==> src/rtl/mux_pkg.sv <==
// Shared constants and helpers for the mux select sequencer.
// Channel-pick helper supports the optional MUX_SCAN_MASK_EN channel mask.
package mux_pkg;

    typedef enum logic [1:0] {
        ST_IDLE = 2'd0,
        ST_SCAN = 2'd1,
        ST_HOLD = 2'd2
    } state_t;

    localparam int unsigned NUM_CH = 4;

    localparam logic [1:0] CH_A = 2'd0;
    localparam logic [1:0] CH_B = 2'd1;
    localparam logic [1:0] CH_C = 2'd2;
    localparam logic [1:0] CH_D = 2'd3;

    typedef struct packed {
        logic       found;
        logic [1:0] ch;
    } ch_pick_t;

    // Lowest enabled channel above 'from' (or at 'from' when incl is set).
    function automatic ch_pick_t pick_ch(input logic [NUM_CH-1:0] mask,
                                         input logic [1:0]        from,
                                         input logic              incl);
        ch_pick_t r;
        r = '0;
        for (int i = NUM_CH - 1; i >= 0; i--) begin
            if (mask[i] && ((i > int'(from)) || (incl && (i == int'(from))))) begin
                r.found = 1'b1;
                r.ch    = 2'(i);
            end
        end
        return r;
    endfunction

endpackage

==> src/rtl/mux_scan_ctrl_if.sv <==
// Handshake and mux-side signals of the scan sequencer.
// ch_mask exists only when MUX_SCAN_MASK_EN is defined.
interface mux_scan_ctrl_if;

    logic       start;
    logic       cont;
    logic       f;
    logic       s1;
    logic       s0;
    logic [3:0] q;
    logic       valid;
    logic       ready;
    logic       busy;
`ifdef MUX_SCAN_MASK_EN
    logic [3:0] ch_mask;

    modport master (input start, cont, f, ready, ch_mask,
                    output s1, s0, q, valid, busy);
    modport slave  (output start, cont, f, ready, ch_mask,
                    input s1, s0, q, valid, busy);
`else
    modport master (input start, cont, f, ready,
                    output s1, s0, q, valid, busy);
    modport slave  (output start, cont, f, ready,
                    input s1, s0, q, valid, busy);
`endif

endinterface

==> src/rtl/mux_dwell_cnt.sv <==
// Dwell counter: load, decrement to zero and hold, registered zero flag.
module mux_dwell_cnt #(
    parameter int unsigned DW_W = 2
) (
    input  logic            clk,
    input  logic            rst_n,
    input  logic            load_i,
    input  logic [DW_W-1:0] load_val_i,
    input  logic            dec_i,
    output logic            zero_o
);

    logic [DW_W-1:0] cnt_q, cnt_d;
    logic            zero_q, zero_d;

    always_comb begin
        cnt_d = cnt_q;
        if (load_i) begin
            cnt_d = load_val_i;
        end else if (dec_i && (cnt_q != '0)) begin
            cnt_d = cnt_q - DW_W'(1);
        end
        zero_d = (cnt_d == '0);
    end

    always_ff @(posedge clk or negedge rst_n) begin
        if (!rst_n) begin
            cnt_q  <= '0;
            zero_q <= 1'b1;
        end else begin
            cnt_q  <= cnt_d;
            zero_q <= zero_d;
        end
    end

    assign zero_o = zero_q;

endmodule

==> src/rtl/mux_scan_ctrl.sv <==
// Select sequencer for the 4:1 mux: steps S1/S0, samples F, hands Q downstream.
// Optional channel skipping is enabled by defining MUX_SCAN_MASK_EN.
module mux_scan_ctrl
    import mux_pkg::*;
#(
    parameter int unsigned DWELL = 2
) (
    input  logic           clk,
    input  logic           rst_n,
    mux_scan_ctrl_if.master bus
);

    localparam int unsigned      DW_W      = $clog2(DWELL + 1);
    localparam logic [DW_W-1:0]  DW_RELOAD = DW_W'(DWELL - 1);

    state_t     state_q, state_d;
    logic [1:0] sel_q, sel_d;
    logic [3:0] q_q, q_d;
    logic [3:0] mask_q, mask_d;
    logic [3:0] mask_in;
    logic       valid_q, valid_d;
    logic       busy_q, busy_d;
    logic       cnt_load, cnt_dec, cnt_zero;
    ch_pick_t   first_pick, next_pick;

`ifdef MUX_SCAN_MASK_EN
    assign mask_in = bus.ch_mask;
`else
    assign mask_in = '1;
`endif

    assign first_pick = pick_ch(mask_in, CH_A, 1'b1);
    assign next_pick  = pick_ch(mask_q, sel_q, 1'b0);

    mux_dwell_cnt #(
        .DW_W (DW_W)
    ) u_dwell_cnt (
        .clk        (clk),
        .rst_n      (rst_n),
        .load_i     (cnt_load),
        .load_val_i (DW_RELOAD),
        .dec_i      (cnt_dec),
        .zero_o     (cnt_zero)
    );

    always_ff @(posedge clk or negedge rst_n) begin
        if (!rst_n) begin
            state_q <= ST_IDLE;
        end else begin
            state_q <= state_d;
        end
    end

    always_comb begin
        state_d = state_q;
        unique case (state_q)
            ST_IDLE: if (bus.start) state_d = ST_SCAN;
            ST_SCAN: if ((mask_q == '0) || (cnt_zero && !next_pick.found)) state_d = ST_HOLD;
            ST_HOLD: if (valid_q && bus.ready) state_d = bus.cont ? ST_SCAN : ST_IDLE;
            default: state_d = ST_IDLE;
        endcase
    end

    // Datapath next values; a scan start (re)loads mask, select and dwell.
    always_comb begin
        sel_d    = sel_q;
        q_d      = q_q;
        mask_d   = mask_q;
        valid_d  = valid_q;
        cnt_load = 1'b0;
        cnt_dec  = 1'b0;
        busy_d   = (state_d != ST_IDLE);
        unique case (state_q)
            ST_IDLE: begin
                sel_d = CH_A;
                if (bus.start) begin
                    mask_d   = mask_in;
                    sel_d    = first_pick.ch;
                    cnt_load = 1'b1;
                end
            end
            ST_SCAN: begin
                if (mask_q == '0) begin
                    q_d     = '0;
                    valid_d = 1'b1;
                    sel_d   = CH_D;
                end else if (cnt_zero) begin
                    q_d[sel_q] = bus.f;
                    if (next_pick.found) begin
                        sel_d    = next_pick.ch;
                        cnt_load = 1'b1;
                    end else begin
                        q_d     = q_d & mask_q;
                        valid_d = 1'b1;
                        sel_d   = CH_D;
                    end
                end else begin
                    cnt_dec = 1'b1;
                end
            end
            ST_HOLD: begin
                if (valid_q && bus.ready) begin
                    valid_d = 1'b0;
                    if (bus.cont) begin
                        mask_d   = mask_in;
                        sel_d    = first_pick.ch;
                        cnt_load = 1'b1;
                    end else begin
                        sel_d = CH_A;
                    end
                end
            end
            default: begin
                sel_d   = CH_A;
                valid_d = 1'b0;
            end
        endcase
    end

    always_ff @(posedge clk or negedge rst_n) begin
        if (!rst_n) begin
            sel_q   <= CH_A;
            q_q     <= '0;
            mask_q  <= '1;
            valid_q <= 1'b0;
            busy_q  <= 1'b0;
        end else begin
            sel_q   <= sel_d;
            q_q     <= q_d;
            mask_q  <= mask_d;
            valid_q <= valid_d;
            busy_q  <= busy_d;
        end
    end

    assign bus.s1    = sel_q[1];
    assign bus.s0    = sel_q[0];
    assign bus.q     = q_q;
    assign bus.valid = valid_q;
    assign bus.busy  = busy_q;

endmodule

==> src/flat_wrapper.sv <==
// flat-port wrapper written by rule: the top's interface ports become plain ports
module mux_scan_ctrl_flat import mux_pkg::*;
#(
    parameter int unsigned DWELL = 2
)
  (clk, rst_n, bus_start, bus_cont, bus_f, bus_ready, bus_s1, bus_s0, bus_q, bus_valid, bus_busy);
  mux_scan_ctrl_if bus_i ();
  input  logic clk;
  input  logic rst_n;
  input wire logic [$bits(bus_i.start)-1:0] bus_start;
  input wire logic [$bits(bus_i.cont)-1:0] bus_cont;
  input wire logic [$bits(bus_i.f)-1:0] bus_f;
  input wire logic [$bits(bus_i.ready)-1:0] bus_ready;
  output wire logic [$bits(bus_i.s1)-1:0] bus_s1;
  output wire logic [$bits(bus_i.s0)-1:0] bus_s0;
  output wire logic [$bits(bus_i.q)-1:0] bus_q;
  output wire logic [$bits(bus_i.valid)-1:0] bus_valid;
  output wire logic [$bits(bus_i.busy)-1:0] bus_busy;
  assign bus_i.start = bus_start;
  assign bus_i.cont = bus_cont;
  assign bus_i.f = bus_f;
  assign bus_i.ready = bus_ready;
  assign bus_s1 = bus_i.s1;
  assign bus_s0 = bus_i.s0;
  assign bus_q = bus_i.q;
  assign bus_valid = bus_i.valid;
  assign bus_busy = bus_i.busy;
  mux_scan_ctrl #(.DWELL(DWELL)) u_core (.clk(clk), .rst_n(rst_n), .bus(bus_i));
endmodule
==> config.mk <==
export PLATFORM = asap7
export DESIGN_NAME = mux_scan_ctrl_flat
export DESIGN_NICKNAME = d
export VERILOG_FILES = /design/src/rtl/mux_pkg.sv /design/src/rtl/mux_scan_ctrl_if.sv /design/src/rtl/mux_dwell_cnt.sv /design/src/rtl/mux_scan_ctrl.sv /design/src/flat_wrapper.sv
export SDC_FILE = /design/constraint.sdc
export NUM_CORES = 1
export LEC_CHECK = 0
export BUFFER_PORTS_ARGS = -buffer_cell BUFx4_ASAP7_75t_R
export CAP_MARGIN = 10
export CORE_MARGIN = 1.2
export CORE_UTILIZATION = 48
export CORNER = BC
export CTS_BUF_LIST = BUFx16f_ASAP7_75t_R
export DETAILED_ROUTE_END_ITERATION = 6
export GPL_TIMING_DRIVEN = 0
export HOLD_SLACK_MARGIN = 15.0
export PLACE_DENSITY = 0.85
export SYNTH_ARGS = -nofsm -noshare
export SYNTH_HDL_FRONTEND = slang
export SYNTH_HIERARCHICAL = 1
export SYNTH_MINIMUM_KEEP_SIZE = 0
export SYNTH_SLANG_ARGS = --single-unit
==> constraint.sdc <==
# times in ps, capacitances in fF
create_clock -name clk -period 170 [get_ports clk]
set_clock_uncertainty 15 [all_clocks]
set_input_delay 17 -clock clk [delete_from_list [all_inputs] [get_ports clk]]
set_output_delay 17 -clock clk [all_outputs]
set_load 10 [all_outputs]
# Yosys cells after proc, flatten, opt, wreduce, memory -nomap -nowiden
# Cells that the tools add are included.
[totals]
wordCells = 83
regBits = 17
input_bits = 6
output_inout_bits = 8
[op_classes]
n_eq_ne = 7
n_mux = 40
bitwise = 2
n_lt_le_gt_ge = 5
reduce_logical = 20
addsub = 1
[ops]
columns = ["op", "n"]
rows = [
  ["4-bit two-way mux", 6],
  ["2-bit two-way mux", 9],
  ["1-bit two-way mux", 15],
  ["3-bit two-way mux", 3],
  ["4-bit one-hot mux with 2 select lines", 1],
  ["4-bit AND reduction", 2],
  ["2-bit nonzero test", 4],
  ["1-bit logical AND", 7],
  ["1-bit one-hot mux with 3 select lines", 2],
  ["2-bit one-hot mux with 3 select lines", 1],
  ["4-bit bitwise AND", 1],
  ["4-bit bitwise mux", 1],
  ["2-bit > comparator, first input constant", 2],
  ["2-bit zero test", 2],
  ["4-bit zero test", 1],
  ["2-bit inequality test, second input constant", 2],
  ["2-bit one-hot mux with 2 select lines", 1],
  ["2-bit AND reduction", 2],
  ["2-bit by 3-bit < comparator with 1-bit output, second input constant", 1],
  ["3-bit by 2-bit inequality test with 1-bit output, second input constant", 1],
  ["3-bit inequality test, second input constant", 1],
  ["1-bit demux with 2-bit select", 1],
  ["2-bit by 1-bit equality test with 1-bit output, second input constant", 1],
  ["2-bit equality test, second input constant", 1],
  ["other kinds (7)", 7],
]

# Depth between registers and ports, before layout
# Gate-level depths: netlist of run 1.
[depth]
ltp_word = 11
depth_mapped = 8
depth_no_buf = 8

# By module
# The synthesis of run 1 kept the hierarchy.
[by_module_without_submodules]
columns = ["mod", "seq_area_each_um2", "cells_each", "n_inst", "area_per_inst_um2"]
rows = [
  ["mux_scan_ctrl", 3.791, 57, 1, 7.713],
  ["mux_dwell_cnt", 1.137, 15, 1, 2.260],
]

# Worst setup path after synthesis of run 1
# OpenSTA, ideal clock, no wires.
[synth_timing]
path_kind = "register -> register"
startpoint = "reg u_core.valid_q (netlist: u_core/bus.valid)"
endpoint = "reg u_core.u_dwell_cnt.zero_q (netlist: u_core/u_dwell_cnt/zero_o)"
path_slack_ps = -48.1
path_stages_with_launch = 8
t_required_ps = 149.8
n_path_buf = 0
period_less_slack_ps = 218.1
setup_ps = 5.2
t_arrival_ps = 197.9
cell_sequence = "DFFASRHQNx1 INVx1 AND4x2 OA21x2 OR2x2 INVx3 OA211x2 AO21x2"
[synth_via]
elab_chain_len = 5
[synth_rtl]
columns = ["element", "line_no", "rtl"]
rows = [
  ["start: declaration", "mux_scan_ctrl.sv:21", "logic valid_q, valid_d;"],
  ["start signal: assignment", "mux_scan_ctrl.sv:131", "valid_q <= valid_d;"],
  ["1-bit logical AND", "mux_scan_ctrl.sv:102", "if (valid_q && bus.ready) begin"],
  ["1-bit two-way mux", "mux_scan_ctrl.sv:102", ""],
  ["1-bit one-hot mux with 3 select lines", "mux_scan_ctrl.sv:73", "unique case (state_q)"],
  ["named net u_core.cnt_load", "mux_scan_ctrl.sv:23", "logic cnt_load, cnt_dec, cnt_zero;"],
  ["2-bit two-way mux", "mux_dwell_cnt.sv:18", "if (load_i) begin"],
  ["2-bit zero test", "mux_dwell_cnt.sv:23", "zero_d = (cnt_d == '0);"],
  ["named net u_core.u_dwell_cnt.zero_d", "mux_dwell_cnt.sv:14", "logic zero_q, zero_d;"],
  ["end signal: assignment", "mux_dwell_cnt.sv:32", "zero_q <= zero_d;"],
  ["end: declaration", "mux_dwell_cnt.sv:14", ""],
]
# The timed path passes the listed nets, and every way through them passes these cells.
# A chain may end at the register's enable or synchronous reset.

# Final worst setup path of run 1
[layout_timing]
startpoint = "reg u_core.state_q[1]"
endpoint = "reg u_core.u_dwell_cnt.zero_q (netlist: u_core/u_dwell_cnt/zero_o)"
[layout_via]
elab_cells_between_ends = 9
classes_between = "2 x eq/ne; 4 x mux; 3 x reduce/logical"
[layout_rtl]
columns = ["element", "line_no", "rtl"]
rows = [
  ["start: declaration", "mux_scan_ctrl.sv:16", "state_t state_q, state_d;"],
  ["start signal: assignment", "mux_scan_ctrl.sv:50", "state_q <= state_d;"],
  ["2-bit equality test, or another cell as far along", "mux_scan_ctrl.sv:73", ""],
  ["1-bit one-hot mux with 3 select lines (*)", "mux_scan_ctrl.sv:73", ""],
  ["named net u_core.cnt_load", "mux_scan_ctrl.sv:23", ""],
  ["2-bit two-way mux (*)", "mux_dwell_cnt.sv:18", ""],
  ["2-bit zero test (*)", "mux_dwell_cnt.sv:23", ""],
  ["named net u_core.u_dwell_cnt.zero_d", "mux_dwell_cnt.sv:14", ""],
]
# The timed path passes the listed nets; every way through them passes the cells marked *.

==> results of run 1 <==
## cell usage in the layout, fill, tap and decap left out
cell type     n
OA22x2        1
BUFx3         2
OAI21x1       2
NAND2x1       1
AO32x1        2
OR3x1         2
OR5x1         1
OR2x2         2
AO21x1        4
OA21x2        3
DFFASRHQNx1  13
INVx2         4
OR3x2         1
AOI21x1       1
OR4x1         2
OR2x4         3
BUFx2         5
AND2x2        4
NOR2x1        1
INVx4         1
BUFx16f       3
TIELOx1       2
INVx3         2
OR2x6         1
AND3x1        2
TIEHIx1      15
AO21x2        1
OA211x2       2
BUFx4        13
AND4x2        1
INVx1        10
AOI211x1      1
AND4x1        2
## layer usage
layer / vias up / global-route usage (%)
M1: 298 / -
M2: 401 / 10.0
M3: 31 / 11.0
M4: 8 / 1.36
M5: 0 / 1.83
M6: 0 / 0
M7: - / 0
## power groups by stage
| stage | Combinational, uW | Sequential (uW) | Clock, uW |
|---|---|---|---|
| after global placement | 459 | 238 | 0 |
| after global routing | 516 | 242 | 217 |
| after floorplan | 377 | 234 | 0 |
| final | 495 | 238 | 212 |
| after detailed placement | 463 | 239 | 0 |
| after CTS | 496 | 238 | 214 |
## per-stage QoR
| step | TNS, ps | cells | setup WS (ps) | util (%) | hold WS [ps] |
|---|---|---|---|---|---|
| after detailed placement | -56.8 | 131 | -30.2 | 66.6 | 11.8 |
| after global placement | -53.0 | 131 | -29.0 | 66.6 | 11.5 |
| final | -52.7 | 142 | -23.8 | 75.2 | 16.9 |
| after CTS | -52.9 | 142 | -23.8 | 75.2 | 17.7 |
| after global routing | -68.2 | 142 | -28.4 | 75.2 | 18.9 |
| after floorplan | -46.1 | 86 | -26.6 | - | -23.8 |
## final cells by class
cell class                      count  area [sq um]  share of cell area [%]
Tap cell                           32         0.933                    6.41
Clock inverter                      1        0.0437                   0.301
Clock buffer                        3         0.962                    6.61
Sequential cell                    13          4.93                    33.9
Timing Repair Buffer               20          1.87                    12.8
Tie cell                           17         0.744                    5.11
Inverter                           16         0.860                    5.91
Multi-Input combinational cell     40          4.21                    29.0
## registers in the layout, summed over array words and instances, names as in the netlist
signal	flops
u_core/bus.q	4
u_core/sel_q	2
u_core/state_q	2
u_core/u_dwell_cnt/cnt_q	2
u_core/bus.busy	1
u_core/bus.valid	1
u_core/u_dwell_cnt/zero_o	1
## repair_timing
item | 4_1_cts | 5_1_grt
endpoints found under the setup margin | 3 | 3
gates resized for setup | 3 | 0
pin swaps | 4 | 2
setup buffers | 2 | 0
endpoints found under the hold margin | 15 | 0
gates cloned | 0 | 0
hold buffers | 5 | 0
## how the worst max path moves through the flow
stage | endpoint | slack, ps | startpoint | cells past startpoint
finish | u_core/u_dwell_cnt/zero_o | -24 | u_core/state_q[1] | 7
global route | u_core/u_dwell_cnt/zero_o | -28 | u_core/state_q[1] | 7
CTS | u_core/u_dwell_cnt/zero_o | -24 | u_core/state_q[1] | 7
detailed placement | u_core/u_dwell_cnt/zero_o | -30 | u_core/u_dwell_cnt/zero_o | 8
global placement | u_core/u_dwell_cnt/zero_o | -29 | u_core/u_dwell_cnt/zero_o | 8
floorplan | u_core/u_dwell_cnt/zero_o | -27 | u_core/bus.valid | 7
## cells in the mapped netlist (2+ instances only)
library cell,number,area share [%]
AND4x1,2,2.0
AO21x1,4,3.5
AND3x1,2,1.8
TIEHIx1,2,0.88
OA211x2,2,2.3
DFFASRHQNx1,13,49
OR4x1,2,2.0
OAI21x1,2,2.3
INVx3,2,1.5
INVx2,2,1.2
OR3x1,2,1.8
OR2x2,3,2.6
AND2x2,4,3.5
AO32x1,2,2.3
OA21x2,3,3.1
INVx1,12,5.3
OR2x4,3,3.5
## cell families (layout without fill, tap and decap cells)
| group | after synthesis | after routing | synth area share (%) |
|---|---|---|---|
| flops | 13 | 13 | 49.4 |
| other cells | 3 | 17 | 1.32 |
| buf+inv | 16 | 40 | 7.89 |
| compound gates | 17 | 17 | 19.0 |
| simple gates | 23 | 23 | 22.4 |
## worst min-delay path, cell delays in order
cell and delay [ps]:
BUFx2 10, BUFx2 11, BUFx4 16, BUFx2 26
==> reports/metrics.cfg, run 1 <==
[status]
outcome = finished with violations
violations = negative setup slack

[setup_path]
worst_path_dominant_cell_family = compound AO/OA/AOI/OAI gates
rr_endpoint = u_core/u_dwell_cnt/zero_o
arrival_ps = 202
cp-start-kind = flop
cp.required_ps = 178
rr_startpoint = u_core/state_q[1]
crit_fanout = 5
cp_cell_sequence = INVx3 > AND4x2 > OA21x2 > OR2x6 > INVx4 > OA211x2 > AO21x2
reg2reg_slack_ps = -24
reg2regPathDepth = 7
crit_buf_inv = 2
path_class = reg2reg
critPathMaxStageDelay_ps = 53
slowest_stage = DFFASRHQNx1
crit_path_end_kind = flop

[placement]
place_hpwl_um = 137
port_buffers = 13
gp_congestion = 0.474
placed_cell_area_sq_um = 12.9

[power_and_ir_drop]
combPwrFrac_pct = 52.4
power_frac_clock_pct = 22.5
ir_drop_mv = 28.2
sw_frac_of_total_pct = 39.0
powerDensity_nw_per_um2 = 65000
p_leak_uw = 0.00774
total_power_uw = 946
switching_power_uw = 369
seqPwrFrac_pct = 25.2
intPower_uw = 577

[cts]
root_buffer = BUFx16f
cts_tree = built
cts_max_path_buffers = 2
clk_pin_slew_ps = 7
numCtsBuffers = 3
insertion_delay_ps = 27
cts_sinks = 13
htree_levels = 1

[floorplanning]
die_w_um = 6.96
dieArea_sq_um = 48.4
die_h_um = 6.96
pin_count = 14
fp-row-count = 16
initial_core_util_pct = 51.5
core_area_sq_um = 19.4

[layout]
drive_gt1_share_pct = 44.5
syn_to_final_growth_pct = 45.9
postLayoutCellArea_sq_um = 14.6
num_antenna_cells = 0
num-fill-cells = 103
fin_nets = 117

[worst_hold_path]
holdCritPathClass = in2async

[global_route]
grt_usage_pct = 5.01
grt_pass1_vias = 741
grt_pass1_wl_um = 315
overflow = 0
grt_max_degree = 14

[sta]
slew_violations = 0
setup_ws_ps = -23.8
max_slew_margin_pct = 86.2
hold_viol = 0
finalSetupViolations = 3
tightestPinTransition_ps = 44.2
period_share_pct = 114
max_freq_mhz = 5160
rsz0062_at_grt = true
period_needed_ps = 194

[route]
wirelength_um = 181
wl_m3_um = 97
post_drt_wl_per_cell_um = 1.27
num_vias = 738
drcViolationCount = 0
wl_m4_um = 7
first_iter_violations = 36
drtPass1Iterations = 2
top_layer_used = M5
vias_per_cell = 5.20
ant_nets = 0
drt-m2-wl_um = 70

[synthesis]
async_flop_share_pct = 100
synth_area_sq_um = 9.97
syn_inst = 72
yosys_register_bits = 13
ys.flop_type = DFFASRHQNx1
yosysSeqAreaShare_pct = 49.4
syn_area_per_cell_sq_um = 0.139
yosysWarnings = 34
synth.distinct_cells = 27

[run]
drv_cap = 0

(Power assumes the default switching activity.)
==> run 2: changes to the inputs <==
--- a/config.mk
+++ b/config.mk
@@ -14,7 +14,8 @@
 export DETAILED_ROUTE_END_ITERATION = 6
 export GPL_TIMING_DRIVEN = 0
 export HOLD_SLACK_MARGIN = 15.0
-export PLACE_DENSITY = 0.85
+export MAX_ROUTING_LAYER = M5
+export PLACE_DENSITY = 0.76
 export SYNTH_ARGS = -nofsm -noshare
 export SYNTH_HDL_FRONTEND = slang
 export SYNTH_HIERARCHICAL = 1
==> run 2 against run 1 <==
Against the previous run: the run still ends with negative setup slack unresolved; utilization up 2.5 points; final area up 3.3%; register-to-register slack about the same; global-route usage up 1.7 points.
==> reports/metrics.cfg, run 2 (synthesis gave the netlist of run 1 again) <==
[status]
outcome = finished with violations  ; unchanged
violations = negative setup slack  ; unchanged

[route]
drtPass1Iterations = 3  ; was 2
post_drt_wl_per_cell_um = 1.30  ; was 1.27 um
first_iter_violations = 24  ; was 36
num_vias = 776  ; was 738
drcViolationCount = 0  ; unchanged
vias_per_cell = 5.32  ; was 5.20
wirelength_um = 190  ; was 181 um
wl_m4_um = 15  ; was 7 um
ant_nets = 0  ; unchanged
drt-m2-wl_um = 69  ; was 70 um
wl_m3_um = 97  ; unchanged

[cts]
htree_levels = 1  ; unchanged
numCtsBuffers = 3  ; unchanged
cts_max_path_buffers = 2  ; unchanged
root_buffer = BUFx16f  ; unchanged
clk_pin_slew_ps = 7  ; about the same
insertion_delay_ps = 27  ; about the same
cts_sinks = 13  ; unchanged
cts_tree = built  ; unchanged

[power_and_ir_drop]
ir_drop_mv = 22.1  ; was 28.2 mV
powerDensity_nw_per_um2 = 64900  ; was 65000 nW/um^2
p_leak_uw = 0.00832  ; was 0.00774 uW

[setup_path]
arrival_ps = 202  ; about the same
path_class = reg2reg  ; unchanged
critPathMaxStageDelay_ps = 52  ; was 53 ps
cp_cell_sequence = INVx3 > AND4x2 > OA21x2 > OR2x2 > INVx3 > OA211x2 > AO21x2  ; was INVx3 > AND4x2 > OA21x2 > OR2x6 > INVx4 > OA211x2 > AO21x2
cp.required_ps = 178  ; about the same
cp-start-kind = flop  ; unchanged
cp_common_cell = INVx3
slowest_stage = DFFASRHQNx1  ; unchanged
crit_fanout = 4  ; was 5
crit_path_end_kind = flop  ; unchanged

[layout]
num_antenna_cells = 0  ; unchanged
final_cells = 146  ; was 142
mostFrequentLayoutCells = 15 x TIEHIx1, 13 x BUFx4, 13 x DFFASRHQNx1  ; unchanged
drive_gt1_share_pct = 47.4  ; was 44.5%
multi_input_area_sq_um = 4.30  ; was 4.21 sq um
seqCellArea_sq_um = 4.93  ; unchanged
num-fill-cells = 82  ; was 103
syn_to_final_growth_pct = 50.7  ; was 45.9%
largest_reg_flops = 4  ; unchanged
mostFrequentLayoutCell = TIEHIx1  ; unchanged
postLayoutCellArea_sq_um = 15.0  ; was 14.6 sq um
fin_nets = 121  ; was 117

[floorplanning]
core_area_sq_um = 19.4  ; unchanged
pin_count = 14  ; unchanged
fp-row-count = 16  ; unchanged
dieArea_sq_um = 48.4  ; unchanged
die_h_um = 6.96  ; unchanged
initial_core_util_pct = 51.5  ; unchanged
die_w_um = 6.96  ; unchanged

[sta]
period_share_pct = 114  ; about the same
max_freq_mhz = 5160  ; about the same
slew_violations = 0  ; unchanged
period_needed_ps = 194  ; about the same
setup_ws_ps = -23.6  ; was -23.8 ps
tightestPinTransition_ps = 44.0  ; was 44.2 ps
max_slew_margin_pct = 86.3  ; was 86.2%
rsz0062_at_grt = true  ; unchanged
hold_viol = 0  ; unchanged
finalSetupViolations = 3  ; unchanged

[global_route]
grt_pass1_wl_um = 329  ; was 315 um
grt_max_degree = 14  ; unchanged
grt_usage_pct = 6.72  ; was 5.01%
overflow = 0  ; unchanged
grt_pass1_vias = 768  ; was 741

[run]
drv_cap = 0  ; unchanged

[placement]
gp_congestion = 0.475  ; was 0.474
post-place-cells = 131  ; unchanged
port_buffers = 13  ; unchanged
place_hpwl_um = 135  ; was 137 um
placed_cell_area_sq_um = 12.9  ; unchanged

[worst_hold_path]
holdCritPathClass = in2async  ; unchanged

-- run 2: critical path, delay by kind of cell, from the launching register on --
family / cells / cell delay, ps
compound gates: 3 / 60
flops: 1 / 52
simple gates: 2 / 42
buf+inv: 2 / 19
-- run 2: where the power goes --
| part | internal (uW) | total [uW] | switching, uW |
|---|---|---|---|
| Sequential | 192 | 238 | 46.5 |
| Clock | 162 | 215 | 53.0 |
| Combinational | 243 | 522 | 279 |
| Total | 597 | 975 | 378 |
-- run 2: stage by stage --
step	setup WS (ps)	setup TNS [ps]	power [uW]	hold slack (ps)	utilization [%]
floorplan	-26.6	-46.1	611	-23.8	-
global placement	-29.3	-54.2	697	11.7	66.6
detailed placement	-30.9	-59.0	702	11.9	66.6
CTS	-22.1	-45.8	943	17.8	75.5
global route	-26.4	-60.7	1000	20.8	77.6
finish	-23.6	-50.4	975	17.6	77.6
-- run 2: what timing repair did --
| item | 4_1_cts | 5_1_grt |
|---|---|---|
| resized for setup | 1 | 4 |
| setup buffers | 4 | 2 |
| setup endpoints to repair | 3 | 3 |
| pin swaps | 4 | 2 |
| hold endpoints to repair | 15 | 0 |
| hold buffers | 5 | 0 |
-- run 2: final cells by class --
type                    count  area share (%)
flip-flops and latches     13            32.8
multi-input cells          40            28.6
clock inverters             1           0.291
clock buffers               3            6.40
well taps                  32            6.21
inverters                  16            5.63
repair buffers             24            15.1
tie cells                  17            4.95
-- run 2: path summary, 6_finish.rpt --
path | start | to | slack (ps) | depth (start not counted)
worst max-delay path | u_core/state_q[1] | u_core/u_dwell_cnt/zero_o | -24 | 7
worst min-delay path | rst_n | u_core/bus.valid | 18 | 4
worst max register to register | u_core/state_q[1] | u_core/u_dwell_cnt/zero_o | -24 | 7
worst min register to register | u_core/bus.q[0] | u_core/bus.q[0] | 34 | 2
max in group asynchronous | rst_n | u_core/u_dwell_cnt/zero_o | 95 | 4
min in group clk | bus_f | u_core/bus.q[3] | 20 | 4
-- run 2: layer usage --
metal  up-vias  GRT usage (%)  share of wire, %
M7           -              -                 0
M6           0              -                 0
M5           0           2.18               4.2
M4          11           2.12               7.9
M3          51           10.1                51
M2         408           10.8                36
M1         306              -                 -
==> run 3: changes to the inputs <==
--- a/config.mk
+++ b/config.mk
@@ -8,14 +8,14 @@
 export BUFFER_PORTS_ARGS = -buffer_cell BUFx4_ASAP7_75t_R
 export CAP_MARGIN = 10
 export CORE_MARGIN = 1.2
-export CORE_UTILIZATION = 48
+export CORE_UTILIZATION = 58
 export CORNER = BC
 export CTS_BUF_LIST = BUFx16f_ASAP7_75t_R
 export DETAILED_ROUTE_END_ITERATION = 6
 export GPL_TIMING_DRIVEN = 0
 export HOLD_SLACK_MARGIN = 15.0
 export MAX_ROUTING_LAYER = M5
-export PLACE_DENSITY = 0.76
+export PLACE_DENSITY = 0.85
 export SYNTH_ARGS = -nofsm -noshare
 export SYNTH_HDL_FRONTEND = slang
 export SYNTH_HIERARCHICAL = 1
==> constraint.sdc (replaced) <==
# times in ps, capacitances in fF
create_clock -name clk -period 230 [get_ports clk]
set_clock_uncertainty 15 [all_clocks]
set_input_delay 23 -clock clk [delete_from_list [all_inputs] [get_ports clk]]
set_output_delay 23 -clock clk [all_outputs]
set_load 10 [all_outputs]
==> run 3 against run 2 <==
Against the previous run: critical endpoint unchanged; sequential share of layout area rose by 2.2 points; worst setup slack gained 46 ps; register-to-register slack improved by 46 ps; critical path type unchanged; wire length rose by 14%; largest power group unchanged; die area decreased by 11%; the run now ends clean; highest routed layer unchanged; count of clock-buffer cells in the layout did not move; hold slack improved by 4.9 ps; total power fell by 30%; clock power fell by 26%; final area down 6.2%; critical path depth grew 1.
==> reports/metrics.cfg, run 3 (synthesis gave the netlist of run 1 again) <==
[floorplanning]
dieArea_sq_um = 42.9  ; was 48.4 sq um
fp-row-count = 14  ; was 16
die_w_um = 6.55  ; was 6.96 um
pin_count = 14  ; unchanged
core_area_sq_um = 15.5  ; was 19.4 sq um
initial_core_util_pct = 64.3  ; was 51.5%
die_h_um = 6.55  ; was 6.96 um

[layout]
largest_reg_flops = 4  ; unchanged
postLayoutCellArea_sq_um = 14.1  ; was 15.0 sq um
num_antenna_cells = 0  ; unchanged
fin_util_pct = 90.9  ; was 77.6%
mostFrequentLayoutCells = 15 x TIEHIx1, 13 x INVx1, 13 x BUFx4, 13 x DFFASRHQNx1, 5 x BUFx2  ; was 15 x TIEHIx1, 13 x BUFx4, 13 x DFFASRHQNx1
drive_gt1_share_pct = 40.7  ; was 47.4%
syn_to_final_growth_pct = 41.4  ; was 50.7%
fin_nets = 115  ; was 121
mostFrequentLayoutCell = TIEHIx1  ; unchanged

[cts]
cts_max_path_buffers = 2  ; unchanged
root_buffer = BUFx16f  ; unchanged
cts_setup_buffers = 0  ; was 4
insertion_delay_ps = 28  ; was 27 ps
htree_levels = 1  ; unchanged
cts_sinks = 13  ; unchanged
cts_tree = built  ; unchanged
clk_pin_slew_ps = 7  ; about the same
numCtsBuffers = 3  ; unchanged

[sta]
slew_violations = 0  ; unchanged
finalSetupViolations = 0  ; was 3
period_share_pct = 90.2  ; was 114%
hold_viol = 0  ; unchanged
tightestPinTransition_ps = 42.0  ; was 44.0 ps
tns_ps = 0  ; was -50.4 ps
max_freq_mhz = 4820  ; was 5160 MHz
period_needed_ps = 207  ; was 194 ps
rsz0062_at_grt = false  ; was true
max_slew_margin_pct = 86.9  ; was 86.3%

[global_route]
grt_pass1_wl_um = 356  ; was 329 um
grt_usage_pct = 9.05  ; was 6.72%
overflow = 0  ; unchanged
grt_max_degree = 14  ; unchanged
grt_pass1_vias = 765  ; was 768

[route]
drcViolationCount = 0  ; unchanged
vias_per_cell = 5.65  ; was 5.32
wirelength_um = 216  ; was 190 um
wl_m3_um = 119  ; was 97 um
ant_nets = 0  ; unchanged
drt-m2-wl_um = 68  ; was 69 um
wl_m4_um = 16  ; was 15 um
num_vias = 769  ; was 776
drtPass1Iterations = 4  ; was 3
top_layer_used = M5  ; unchanged
first_iter_violations = 4  ; was 24
post_drt_wl_per_cell_um = 1.59  ; was 1.30 um

[power_and_ir_drop]
ir_drop_mv = 14.2  ; was 22.1 mV
p_leak_uw = 0.00734  ; was 0.00832 uW
powerDensity_nw_per_um2 = 48600  ; was 64900 nW/um^2

[setup_path]
crit_fanout = 5  ; was 4
reg2regPathDepth = 8  ; was 7
arrival_ps = 217  ; was 202 ps
cp-start-kind = flop  ; unchanged
crit_path_end_kind = flop  ; unchanged
cp.required_ps = 239  ; was 178 ps
path_class = reg2reg  ; unchanged

[worst_hold_path]
holdCritPathClass = in2async  ; unchanged

[status]
outcome = finished clean  ; was finished with violations

[placement]
gp_congestion = 0.481  ; was 0.475
placed_cell_area_sq_um = 12.7  ; was 12.9 sq um
port_buffers = 13  ; unchanged
place_hpwl_um = 145  ; was 135 um

[run]
drv_cap = 0  ; unchanged

==> run 3: cell count changes in the layout (fill, tap and decap cells not counted), sizes merged <==
| cell | change |
|---|---|
| BUF | -6 |
==> run 3: final timing paths <==
check / start / slack [ps] / endpoint
worst min-delay path: rst_n / 22 / u_core/u_dwell_cnt/cnt_q[1]
min in group clk: bus_f / 26 / u_core/bus.q[3]
worst max-delay path: u_core/u_dwell_cnt/zero_o / 23 / u_core/u_dwell_cnt/zero_o
worst max register to register: u_core/u_dwell_cnt/zero_o / 23 / u_core/u_dwell_cnt/zero_o
worst min register to register: u_core/bus.q[2] / 35 / u_core/bus.q[2]
max in group asynchronous: rst_n / 152 / u_core/u_dwell_cnt/zero_o
==> run 3: timing repair <==
item | CTS | global route
resized for setup | 0 | 0
hold endpoints to repair | 14 | 0
hold buffers | 5 | 0
==> run 3: power breakdown <==
group | switching, uW | leakage, uW | total, uW | internal, uW
Sequential | 34.2 | 0.00151 | 176 | 142
Clock | 39.4 | 0.000995 | 159 | 120
Combinational | 203 | 0.00484 | 350 | 147
==> run 3: critical path, stage by stage (launching register included) <==
cell	delay, ps
DFFASRHQNx1	38
INVx1	18
INVx2	12
OR3x2	32
AOI21x1	12
OR2x2	21
INVx3	8
OA211x2	28
AO21x2	18
==> run 3: per-stage QoR <==
stage	cells	hold WS, ps	setup slack [ps]	total power (uW)
after floorplan	86	-17.8	11.9	449
after global placement	127	16.7	30.2	512
after detailed placement	127	16.7	27.8	518
after CTS	136	23.3	24.8	680
after global routing	136	22.9	17.5	702
final	136	22.5	22.5	685
==> run 3: final cells by class <==
type / count / area [sq um]
inverter: 16 / 0.787
multi-input combinational: 40 / 4.13
sequential: 13 / 4.93
fill: 50 / 1.41
tap: 28 / 0.816
tie: 17 / 0.744
timing repair buffer: 18 / 1.69
clock inverter: 1 / 0.0437
clock buffer: 3 / 0.962
==> run 3: per-layer routing <==
metal  GRT usage [%]  up-vias
M1                 -      294
M7                 -        -
M5              3.79        0
M6                 -        0
M4              1.90       14
M3              15.7       52
M2              12.1      409
